<file path="src/rtl/stopwatch_pkg.sv">
// Shared types and constants for the mm:ss stopwatch: FSM states, digit width and
// active-high 7-segment patterns (bit 0 = segment a).
package stopwatch_pkg;

  typedef enum logic [1:0] {StIdle, StRun, StPause} state_e;

  localparam int unsigned DigitW = 4;

  localparam logic [6:0] SegDigits [10] = '{
    7'h3F, 7'h06, 7'h5B, 7'h4F, 7'h66, 7'h6D, 7'h7D, 7'h07, 7'h7F, 7'h6F
  };

  localparam logic [6:0] SegBlank = 7'h00;

endpackage

</file>
<file path="src/rtl/bcd_to_7seg.sv">
// Combinational BCD nibble to 7-segment decoder; values 10..15 show blank.
module bcd_to_7seg
  import stopwatch_pkg::*;
#(
  parameter bit SEG_ACTIVE_LOW = 1'b1
) (
  input  logic [DigitW-1:0] nibble_i,
  output logic [6:0]        seg_o
);

  logic [6:0] seg_hi;

  always_comb begin
    seg_hi = SegBlank;
    if (nibble_i <= 4'd9) seg_hi = SegDigits[nibble_i];
    seg_o = SEG_ACTIVE_LOW ? ~seg_hi : seg_hi;
  end

endmodule

</file>
<file path="src/rtl/stopwatch_display.sv">
// mm:ss BCD stopwatch with run/pause/clear and four 7-segment outputs.
// Define STOPWATCH_LAP_EN to add the lap (display freeze) feature.
module stopwatch_display
  import stopwatch_pkg::*;
#(
  parameter bit          SEG_ACTIVE_LOW = 1'b1,
  parameter int unsigned MIN_WRAP       = 60
) (
  input  logic        CLOCK_50,
  input  logic        KEY,
  input  logic        tick,
  input  logic        start_stop,
  input  logic        clear,
  input  logic        lap,
  output logic [15:0] bcd,
  output logic [6:0]  HEX0,
  output logic [6:0]  HEX1,
  output logic [6:0]  HEX2,
  output logic [6:0]  HEX3,
  output logic        LEDG,
  output logic        wrap
);

  localparam logic [DigitW-1:0] LastM1 = DigitW'((MIN_WRAP - 1) / 10);
  localparam logic [DigitW-1:0] LastM0 = DigitW'((MIN_WRAP - 1) % 10);

`ifdef STOPWATCH_LAP_EN
  localparam int unsigned NumBtn = 3;
  logic [NumBtn-1:0] btn_raw;
  assign btn_raw = {lap, clear, start_stop};
`else
  localparam int unsigned NumBtn = 2;
  logic [NumBtn-1:0] btn_raw;
  logic              unused_lap;
  assign btn_raw    = {clear, start_stop};
  assign unused_lap = lap;
`endif

  logic [NumBtn-1:0] sync1_q, sync2_q, prev_q, evt_q;

  // Chain resets to "held" so a button held through reset release yields no event.
  always_ff @(posedge CLOCK_50 or posedge KEY) begin
    if (KEY) begin
      sync1_q <= '1;
      sync2_q <= '1;
      prev_q  <= '1;
      evt_q   <= '0;
    end else begin
      sync1_q <= btn_raw;
      sync2_q <= sync1_q;
      prev_q  <= sync2_q;
      evt_q   <= sync2_q & ~prev_q;
    end
  end

  logic ss_evt, clr_evt;
  assign ss_evt  = evt_q[0];
  assign clr_evt = evt_q[1];

  state_e state_q, state_d;
  logic   clr_digits;

  always_comb begin
    state_d    = state_q;
    clr_digits = 1'b0;
    unique case (state_q)
      StIdle:  if (ss_evt) state_d = StRun;
      StRun:   if (ss_evt) state_d = StPause;
      StPause: begin
        if (ss_evt) begin
          state_d = StRun;
        end else if (clr_evt) begin
          state_d    = StIdle;
          clr_digits = 1'b1;
        end
      end
      default: state_d = StIdle;
    endcase
  end

  logic [DigitW-1:0] s0_q, s1_q, m0_q, m1_q, s0_d, s1_d, m0_d, m1_d;
  logic              wrap_q, wrap_d;

  always_comb begin
    s0_d   = s0_q;
    s1_d   = s1_q;
    m0_d   = m0_q;
    m1_d   = m1_q;
    wrap_d = 1'b0;
    if (clr_digits) begin
      s0_d = '0;
      s1_d = '0;
      m0_d = '0;
      m1_d = '0;
    end else if (tick && state_q == StRun) begin
      if (s0_q != 4'd9) begin
        s0_d = s0_q + 4'd1;
      end else begin
        s0_d = '0;
        if (s1_q != 4'd5) begin
          s1_d = s1_q + 4'd1;
        end else begin
          s1_d = '0;
          if (m1_q == LastM1 && m0_q == LastM0) begin
            m1_d   = '0;
            m0_d   = '0;
            wrap_d = 1'b1;
          end else if (m0_q != 4'd9) begin
            m0_d = m0_q + 4'd1;
          end else begin
            m0_d = '0;
            m1_d = m1_q + 4'd1;
          end
        end
      end
    end
  end

  always_ff @(posedge CLOCK_50 or posedge KEY) begin
    if (KEY) begin
      state_q <= StIdle;
      s0_q    <= '0;
      s1_q    <= '0;
      m0_q    <= '0;
      m1_q    <= '0;
      wrap_q  <= 1'b0;
    end else begin
      state_q <= state_d;
      s0_q    <= s0_d;
      s1_q    <= s1_d;
      m0_q    <= m0_d;
      m1_q    <= m1_d;
      wrap_q  <= wrap_d;
    end
  end

  logic [15:0] live_bcd;
  assign live_bcd = {m1_q, m0_q, s1_q, s0_q};
  assign LEDG     = (state_q == StRun);
  assign wrap     = wrap_q;

`ifdef STOPWATCH_LAP_EN
  logic        frozen_q, frozen_d;
  logic [15:0] lap_q, lap_d;

  always_comb begin
    frozen_d = frozen_q;
    lap_d    = lap_q;
    if (clr_digits) begin
      frozen_d = 1'b0;
    end else if (evt_q[2] && state_q == StRun) begin
      frozen_d = ~frozen_q;
      if (!frozen_q) lap_d = live_bcd;
    end
  end

  always_ff @(posedge CLOCK_50 or posedge KEY) begin
    if (KEY) begin
      frozen_q <= 1'b0;
      lap_q    <= '0;
    end else begin
      frozen_q <= frozen_d;
      lap_q    <= lap_d;
    end
  end

  assign bcd = frozen_q ? lap_q : live_bcd;
`else
  assign bcd = live_bcd;
`endif

  bcd_to_7seg #(.SEG_ACTIVE_LOW(SEG_ACTIVE_LOW)) u_hex0 (.nibble_i(bcd[3:0]),   .seg_o(HEX0));
  bcd_to_7seg #(.SEG_ACTIVE_LOW(SEG_ACTIVE_LOW)) u_hex1 (.nibble_i(bcd[7:4]),   .seg_o(HEX1));
  bcd_to_7seg #(.SEG_ACTIVE_LOW(SEG_ACTIVE_LOW)) u_hex2 (.nibble_i(bcd[11:8]),  .seg_o(HEX2));
  bcd_to_7seg #(.SEG_ACTIVE_LOW(SEG_ACTIVE_LOW)) u_hex3 (.nibble_i(bcd[15:12]), .seg_o(HEX3));

endmodule

</file>
<file path="config.mk">
export PLATFORM = ihp-sg13g2
export DESIGN_NAME = stopwatch_display
export DESIGN_NICKNAME = d
export VERILOG_FILES = /design/src/rtl/stopwatch_pkg.sv /design/src/rtl/bcd_to_7seg.sv /design/src/rtl/stopwatch_display.sv
export SDC_FILE = /design/constraint.sdc
export NUM_CORES = 1
export LEC_CHECK = 0
export BUFFER_PORTS_ARGS = -buffer_cell sg13g2_buf_2
export CAP_MARGIN = 20
export CORE_MARGIN = 20
export CORE_UTILIZATION = 25
export CTS_BUF_LIST = sg13g2_buf_4
export CTS_CLUSTER_SIZE = 6
export DETAILED_ROUTE_END_ITERATION = 10
export GPL_ROUTABILITY_DRIVEN = 0
export PLACE_DENSITY_LB_ADDON = 0.25
export SETUP_SLACK_MARGIN = 0.2
export SLEW_MARGIN = 20
export SYNTH_ARGS = -nofsm -noshare
export SYNTH_HDL_FRONTEND = slang
export SYNTH_SLANG_ARGS = --single-unit
</file>
<file path="constraint.sdc">
create_clock -name CLOCK_50 -period 1.5 [get_ports CLOCK_50]
set_input_delay 0.3 -clock CLOCK_50 [delete_from_list [all_inputs] [get_ports CLOCK_50]]
set_output_delay 0.3 -clock CLOCK_50 [all_outputs]
set_load 0.1 [all_outputs]
</file>
==> run_results.csv, run 1 <==
group,metric,value,unit
status,outcome,"complete, no violations",
die,start_util,26.6,%
run,maxCapViolCount,0,
global_route,grt_max_degree,9,
pwr,p_leak,484,nW
min_path,holdCritStartpoint,"sync1_q[1]",
critical_path,rrSetupSlack,300,ps
critical_path,r2r_cells,7,
routing,firstDrtPassIters,5,
critical_path,worstPathArrival,970,ps
global_route,grt_pass1_vias,1778,
cells_and_area,mostFrequentLayoutCell,"buf_2",
sta,finalCriticalPeriod,1270,ps
sta,maxSlewHeadroom,90.7,%
synth,synth-xor-area-share,4.15,%
die,n_tap_cell,0,
placement,placed_cell_area,3850,sq um
clock_network,clk_latency,200,ps
global_route,track_usage,4.08,%
critical_path,rr_startpoint,"s1_q[2]",
synth,ys_types,29,
critical_path,timing.rr.end,"m1_q[1]",
sta,max_freq,785,MHz
die,dieArea,23200,sq um
die,core_area,11800,sq um
synth,synth_ff_type,"dfrbpq_1",
sta,worst_hold_slack,200,ps
placement,io_buffers,50,
placement,post-place-ws,88.0,ps
global_route,gr-total-overflow,0,
sta,drv_fanout,0,
routing,drcViolationCount,0,
die,die_w,152,microns
clock_network,cts_made_buffers,5,
routing,drt-initial-drc-count,80,
sta,worstMarginPinSlew,234,ps
min_path,hold-path-endpoint,"sync2_q[1]",
synth,syn_avg_cell_area,13.7,sq um
synth,synthCells,230,
critical_path,worstPathRequired,1200,ps
global_route,antenna_found_initial,0,
routing,wl_per_cell,22.1,microns
synth,synth-seq-cells,27,
placement,dp_hpwl,5300,microns
synth,syn-cell-area,3150,sq um
pwr,power_density,941,nW/um^2
critical_path,crit_path_start_kind,"flip-flop",
routing,routed_via_density,5.55,
cells_and_area,finalInstanceArea,4550,sq um
critical_path,cp-end-kind,"output pin",
global_route,grt_pass1_wl,11100,microns
synth,synth_comb_area_leader,"simple AND/OR/NAND/NOR gates",
sta,post-route-period-util,85.0,%
min_path,hold_depth,0,
cells_and_area,diodes,0,
clock_network,cts_num_sinks,27,
synth,yosysWarnings,1,
clock_network,clkTransAtPathRegs,50,ps
clock_network,htree_levels,2,
die,die-height,152,microns
pwr,p_total,4.28,mW
clock_network,cts_tree,"built",
routing,finalWirelength,7260,microns
die,num_rows,28,
cells_and_area,multi_input_area,1670,sq um
synth,ys_seq_area_share,42.0,%
sta,slew_viol_final,0,
synth,synthSimpleGateAreaFrac,24.3,%
sta,setup_viol,0,
clock_network,clk_path_buf_depth,2,
synth,muxShareOfSynthArea,1.15,%
pwr,ir_drop,25.2,mV
cells_and_area,drive_gt1_share,38.9,%
sta,fin_skew,7.01,ps
critical_path,cp_max_fo,5,
sta,grt_setup_unrepaired,"yes",
clock_network,root_buffer,"buf_4",
routing,vias,1827,
sta,worst_slack,225,ps
synth,synth-compound-area-share,20.0,%
cells_and_area,area_growth,44.5,%
critical_path,critPathKind,"reg -> out",
cells_and_area,seq_area,1350,sq um
cells_and_area,final_cell_mix,"40 x buf_2, 38 x buf_1, 34 x o21ai_1",
sta,hold_violations,0,
die,pin_count,52,
min_path,hp-class,"reg -> reg",
cells_and_area,nets,334,
routing,ant_nets,0,
cells_and_area,n_fill_cell,780,
cells_and_area,final_util,38.4,%
synth,synth_nets,236,
-- worst max path at each step --
| stage | startpoint | to | slack [ps] | cells after the start |
|---|---|---|---|---|
| 3_5_place_dp | tick | m1_q[2] | 90 | 6 |
| 2_1_floorplan | s0_q[0] | HEX0[0] | -180 | 5 |
| 6_report | s0_q[0] | HEX0[0] | 230 | 6 |
| 3_3_place_gp | tick | m1_q[2] | 110 | 6 |
| 4_1_cts | s0_q[0] | HEX0[3] | 180 | 5 |
| 5_1_grt | s1_q[2] | HEX1[3] | 170 | 6 |
-- routing by layer --
metal | global-route usage, % | routed length [microns]
Metal2 | 10.4 | 4260
Metal3 | 6.36 | 2950
Metal4 | 0 | 55
Metal5 | 0 | 0
-- cells in the mapped netlist, types with 3 or more instances --
cell type	count	area (sq um)
buf_4	3	43.5
a22oi_1	7	75.9
dfrbpq_1	27	1320
xnor2_1	8	116
nor2b_1	5	45.4
nand4_1	5	54.4
inv_1	21	114
nand3_1	4	36.3
a21oi_1	24	218
nor3_1	4	36.3
nor2_1	33	240
nand2_1	16	116
o21ai_1	34	308
nand2b_1	5	45.4
nand3b_1	5	63.5
buf_1	13	94.3
-- through the flow --
| stage | setup TNS [ps] | std cells |
|---|---|---|
| after floorplan | -1310 | 230 |
| after global placement | 0 | 293 |
| after detailed placement | 0 | 293 |
| after CTS | 0 | 306 |
| after global routing | 0 | 329 |
| final | 0 | 329 |
-- power breakdown --
| group | total [mW] | switching, mW | internal (mW) |
|---|---|---|---|
| Combinational | 2.74 | 1.89 | 0.848 |
| Clock | 0.282 | 0.152 | 0.129 |
| Sequential | 1.25 | 0.113 | 1.14 |
| Total | 4.28 | 2.16 | 2.12 |
-- final cells by class --
type                       instances  area share [%]
multi-input combinational        165            36.6
sequential                        27            29.7
timing repair buffer             108            27.8
inverter                          21            3.83
clock buffer                       5            1.60
clock inverter                     3           0.359
-- kinds of logic (layout without fill, tap and decap cells) --
family,count (synthesis),after routing
multiplexers,2,2
flip-flops,27,27
AO/OA/AOI/OAI,67,67
buffers and inverters,38,137
XOR/XNOR,9,9
AND/OR/NAND/NOR,87,87
-- repair_timing --
item	4_1_cts	5_1_grt
hold buffers	0	0
setup endpoints to repair	20	26
resized for setup	28	35
setup buffers	5	23
pin swaps	4	8
-- registers in the layout, indices dropped and copies added, names as in the netlist --
name and count:
m0_q 4, m1_q 4, s0_q 4, s1_q 4, evt_q 2, prev_q 2
state_q 2, sync1_q 2, sync2_q 2, wrap 1
-- critical path, stage by stage, from the launching register on --
cell and delay [ps]:
dfrbpq_2 230, buf_8 90, inv_8 20, nor2_2 70, a21oi_1 80, o21ai_1 130
buf_8 140
No activity file was read; power rests on OpenSTA's default activity.
==> run 2, diff against run 1 <==
==> constraint.sdc (replaced) <==
create_clock -name CLOCK_50 -period 1.23 [get_ports CLOCK_50]
set_input_delay 0.246 -clock CLOCK_50 [delete_from_list [all_inputs] [get_ports CLOCK_50]]
set_output_delay 0.246 -clock CLOCK_50 [all_outputs]
set_load 0.1 [all_outputs]
==> run 2 against run 1 <==
The run now ends with negative setup slack unresolved. Largest power group unchanged. Sequential share of layout area down 8.2 points. Via count up 11%. Setup slack worse by 260 ps. Critical path type unchanged. Global-route usage up 0.60 points. Critical endpoint is now HEX0[5]. Non-clock buffer count up 55. Core utilization up 15 points. Wire length up 23%. Final area up 38%.
==> run_results.csv, run 2 (synthesized netlist as in run 1, its figures left out) <==
group,metric,value,unit
cells_and_area,fin_cells,384,
min_path,holdCritStartpoint,"start_stop",
routing,finalWirelength,8910,microns
critical_path,worstPathArrival,1020,ps
sta,hold_violations,0,
critical_path,cp_cell_sequence,"inv_8 > nor2_2 > buf_1 > buf_1 > o21ai_1 > nand2_2 > buf_8",
global_route,grt_pass1_wl,12800,microns
die,die_w,152,microns
die,dieArea,23200,sq um
sta,max_freq,788,MHz
sta,finalCriticalPeriod,1270,ps
sta,drv_fanout,0,
routing,drcViolationCount,0,
sta,worst_hold_slack,156,ps
run,maxCapViolCount,0,
sta,maxSlewHeadroom,91.1,%
min_path,hp-class,"in -> reg",
global_route,grt_max_degree,9,
sta,fin_skew,6.69,ps
status,outcome,"finished with violations",
routing,wl_per_cell,23.2,microns
die,start_util,26.6,%
clock_network,cts_tree,"built",
critical_path,critPathKind,"reg -> out",
critical_path,cp-end-kind,"output pin",
clock_network,cts_num_sinks,27,
placement,post-place-cells,303,
clock_network,htree_levels,2,
routing,vias,2028,
pwr,power_density,1040,nW/um^2
critical_path,cp_max_fo,5,
min_path,hold_depth,2,
die,num_rows,28,
sta,grt_setup_unrepaired,"yes",
cells_and_area,mostFrequentLayoutCell,"buf_1",
clock_network,cts_made_buffers,5,
sta,post-route-period-util,103,%
clock_network,clk_path_buf_depth,2,
global_route,grt_pass1_vias,2020,
cells_and_area,area_growth,99.0,%
critical_path,crit_path_start_kind,"flip-flop",
die,n_tap_cell,0,
cells_and_area,diodes,0,
critical_path,r2r_cells,7,
critical_path,max_stage_delay,240,ps
placement,dp_hpwl,5600,microns
clock_network,clk_latency,200,ps
min_path,hold-path-endpoint,"sync1_q[0]",
global_route,gr-total-overflow,0,
routing,ant_nets,0,
critical_path,crit_slowest_cell,"dfrbpq_2",
placement,post-place-ws,-0.989,ps
cells_and_area,final_util,52.9,%
routing,routed_via_density,5.28,
cells_and_area,drive_gt1_share,51.0,%
sta,slew_viol_final,0,
clock_network,clkTransAtPathRegs,50,ps
global_route,antenna_found_initial,0,
critical_path,rr_startpoint,"s0_q[0]",
global_route,track_usage,4.67,%
sta,worst_slack,-38.6,ps
die,core_area,11800,sq um
sta,setup_viol,5,
status,violations,"negative setup slack",
critical_path,cp_common_cell,"buf_1",
pwr,p_leak,427,nW
sta,worstMarginPinSlew,223,ps
die,pin_count,52,
critical_path,worstPathRequired,980,ps
cells_and_area,final_cell_mix,"53 x buf_1, 47 x buf_8, 38 x buf_2",
clock_network,cts_hold_buf,0,
routing,drt-initial-drc-count,145,
critical_path,rrSetupSlack,30,ps
die,die-height,152,microns
clock_network,root_buffer,"buf_4",
placement,io_buffers,50,
routing,firstDrtPassIters,4,
cells_and_area,nets,389,
sta,setup_tns,-66.6,ps
pwr,ir_drop,7.51,mV
critical_path,timing.rr.end,"m0_q[1]",
-- run 2: where the power goes --
group | switching, mW | internal [mW]
registers | 0.137 | 1.39
clock network | 0.191 | 0.158
logic | 2.59 | 2.04
total | 2.92 | 3.58
-- run 2: what timing repair did --
action,4_1_cts,5_1_grt
pin swaps,33,23
gates resized for setup,101,50
hold endpoints to repair,0,0
setup endpoints to repair,49,54
setup buffers,50,23
-- run 2: worst max-delay path by stage --
stage               slack (ps)     from  cells after the start       to
finish                     -40  s0_q[0]                      7  HEX0[5]
global route              -100  s0_q[0]                      8  m1_q[2]
CTS                          3  s0_q[0]                      5  HEX0[0]
detailed placement          -1     tick                      7  m1_q[2]
global placement           -20     tick                      7  m1_q[2]
floorplan                 -400  s0_q[0]                      5  HEX0[0]
-- run 2: cell type report --
type                    instances  area [sq um]
fillers                       660          5580
repair buffers                163          2820
multi-input cells             165          1790
flip-flops and latches         27          1350
inverters                      21           212
clock buffers                   5          72.6
clock inverters                 3          16.3
-- run 2: metal layers --
layer   share of wire (%)  track usage (%)  vias up  wire (microns)
Metal5                  0                0        -               0
Metal4                1.4                0        0             129
Metal3                 37             7.06       20            3340
Metal2                 61             12.3      901            5440
Metal1                  -                -     1107               -
-- run 2: per-stage QoR --
step,total power [mW],instance area (sq um)
floorplan,4.01,3610
global placement,4.99,4480
detailed placement,5.00,4480
CTS,6.08,5660
global route,6.75,6260
finish,6.50,6260
-- run 2: worst max-delay path, delay by kind of cell, from the launching register on --
family | cells | cell delay, ps
DFF | 1 | 240
AOI/OAI and AO/OA | 1 | 150
and+or+nand+nor | 2 | 140
buffers and inverters | 4 | 300
==> run 3, diff against run 2 <==
--- a/config.mk
+++ b/config.mk
@@ -13,7 +13,7 @@
 export CTS_CLUSTER_SIZE = 6
 export DETAILED_ROUTE_END_ITERATION = 10
 export GPL_ROUTABILITY_DRIVEN = 0
-export PLACE_DENSITY_LB_ADDON = 0.25
+export PLACE_DENSITY = 0.43
 export SETUP_SLACK_MARGIN = 0.2
 export SLEW_MARGIN = 20
 export SYNTH_ARGS = -nofsm -noshare
==> run 3 against run 2 <==
Sequential cell count did not move. Register-to-register slack got worse by 30 ps. Critical path type unchanged. The flow still finishes with violations (negative setup slack). Via count rose by 3.6%. Wire length fell by 2.6%. Largest cell class unchanged. Cell count rose by 2.1%. Clock skew fell by 4.3 ps.
==> run_results.csv, run 3 (synthesized netlist as in run 1, its figures left out) <==
group,metric,value,unit
sta,worstMarginPinSlew,246,ps
global_route,grt_pass1_wl,13000,microns
die,core_area,11800,sq um
routing,drt-initial-drc-count,122,
sta,grt_setup_unrepaired,"yes",
critical_path,crit_path_start_kind,"flip-flop",
die,die-height,152,microns
run,maxCapViolCount,0,
clock_network,htree_levels,2,
critical_path,r2r_cells,8,
clock_network,clkTransAtPathRegs,50,ps
clock_network,root_buffer,"buf_4",
global_route,grt_pass1_vias,2060,
routing,ant_nets,0,
sta,drv_fanout,0,
global_route,gr-total-overflow,0,
critical_path,critPathKind,"reg -> out",
min_path,hp-class,"in -> reg",
routing,drcViolationCount,0,
pwr,p_total,6.34,mW
global_route,grt_max_degree,9,
cells_and_area,nets,397,
die,num_rows,28,
placement,dp_hpwl,5710,microns
clock_network,clk_path_buf_depth,2,
sta,worst_hold_slack,147,ps
placement,io_buffers,50,
sta,setup_viol,6,
routing,routed_via_density,5.36,
critical_path,cp-end-kind,"output pin",
sta,post-route-period-util,101,%
placement,post-place-cells,306,
pwr,power_density,1000,nW/um^2
cells_and_area,final_cell_mix,"65 x buf_1, 46 x buf_8, 34 x o21ai_1",
sta,hold_violations,0,
sta,max_freq,801,MHz
min_path,holdCritStartpoint,"clear",
clock_network,clk_latency,200,ps
routing,finalWirelength,8680,microns
cells_and_area,fin_cells,392,
critical_path,worstPathRequired,980,ps
critical_path,rr_startpoint,"s0_q[0]",
cells_and_area,mostFrequentLayoutCell,"buf_1",
critical_path,cp_max_fo,6,
die,pin_count,52,
critical_path,rrSetupSlack,0,ps
critical_path,worstPathArrival,1000,ps
die,n_tap_cell,0,
min_path,hold_depth,2,
status,outcome,"finished with violations",
sta,fin_skew,2.40,ps
min_path,hold-path-endpoint,"sync1_q[1]",
cells_and_area,drive_gt1_share,48.7,%
routing,firstDrtPassIters,4,
die,dieArea,23200,sq um
pwr,ir_drop,15.3,mV
clock_network,cts_tree,"built",
global_route,track_usage,4.81,%
clock_network,cts_num_sinks,27,
routing,vias,2101,
sta,slew_viol_final,0,
cells_and_area,diodes,0,
routing,wl_per_cell,22.1,microns
cells_and_area,finalInstanceArea,6310,sq um
cells_and_area,area_growth,101,%
sta,finalCriticalPeriod,1250,ps
die,die_w,152,microns
status,violations,"negative setup slack",
pwr,p_leak,427,nW
sta,maxSlewHeadroom,90.2,%
placement,post-place-ws,-54.9,ps
global_route,antenna_found_initial,0,
sta,worst_slack,-17.7,ps
critical_path,timing.rr.end,"wrap",
placement,placed_cell_area,4480,sq um
clock_network,cts_made_buffers,5,
die,start_util,26.6,%
==> run 3: timing repair <==
| item | 4_1_cts | 5_1_grt |
|---|---|---|
| setup buffers | 48 | 30 |
| resized for setup | 117 | 44 |
| endpoints found under the hold margin | 0 | 0 |
| hold buffers | 0 | 0 |
| pin swaps | 36 | 36 |
| setup endpoints to repair | 51 | 56 |
==> run 3: stage by stage <==
step,TNS [ps],utilization [%]
2_1_floorplan,-4800,-
3_3_place_gp,-11.1,37.9
3_5_place_dp,-54.9,37.9
4_1_cts,-44.4,48.4
5_1_grt,-1120,53.3
6_report,-63.6,53.3
==> run 3: where the power goes <==
group / switching [mW] / total, mW / internal [mW]
clock network: 0.189 / 0.348 / 0.158
registers: 0.148 / 1.54 / 1.39
logic: 2.55 / 4.45 / 1.90
==> run 3: layout make-up <==
type / instances / area, sq um
Fill cell: 645 / 5520
Timing Repair Buffer: 171 / 2870
Multi-Input combinational cell: 165 / 1790
Sequential cell: 27 / 1350
Inverter: 21 / 214
Clock buffer: 5 / 72.6
Clock inverter: 3 / 16.3
==> run 3: worst max-delay path by stage <==
| stage | from | endpoint | slack [ps] | cells past startpoint |
|---|---|---|---|---|
| after floorplan | s0_q[0] | HEX0[0] | -400 | 5 |
| after global placement | tick | m1_q[2] | -10 | 6 |
| after detailed placement | tick | m1_q[2] | -50 | 6 |
| after CTS | s0_q[0] | HEX0[1] | -20 | 4 |
| after global routing | m0_q[1] | HEX2[0] | -100 | 5 |
| final | m0_q[1] | HEX2[1] | -20 | 5 |
==> run 3: routing by layer <==
metal	wire length [microns]	track usage, %	up-vias	part of all wire, %
Metal1	-	-	1129	-
Metal2	5210	12.7	945	60
Metal3	3310	7.16	27	38
Metal4	156	0	0	1.8
Metal5	0	0	-	0
==> run 3: worst max-delay path: stages (launching register included) <==
cell      delay, ps
dfrbpq_2        250
buf_1            90
o21ai_1          80
buf_2           120
o21ai_1         130
buf_16          130
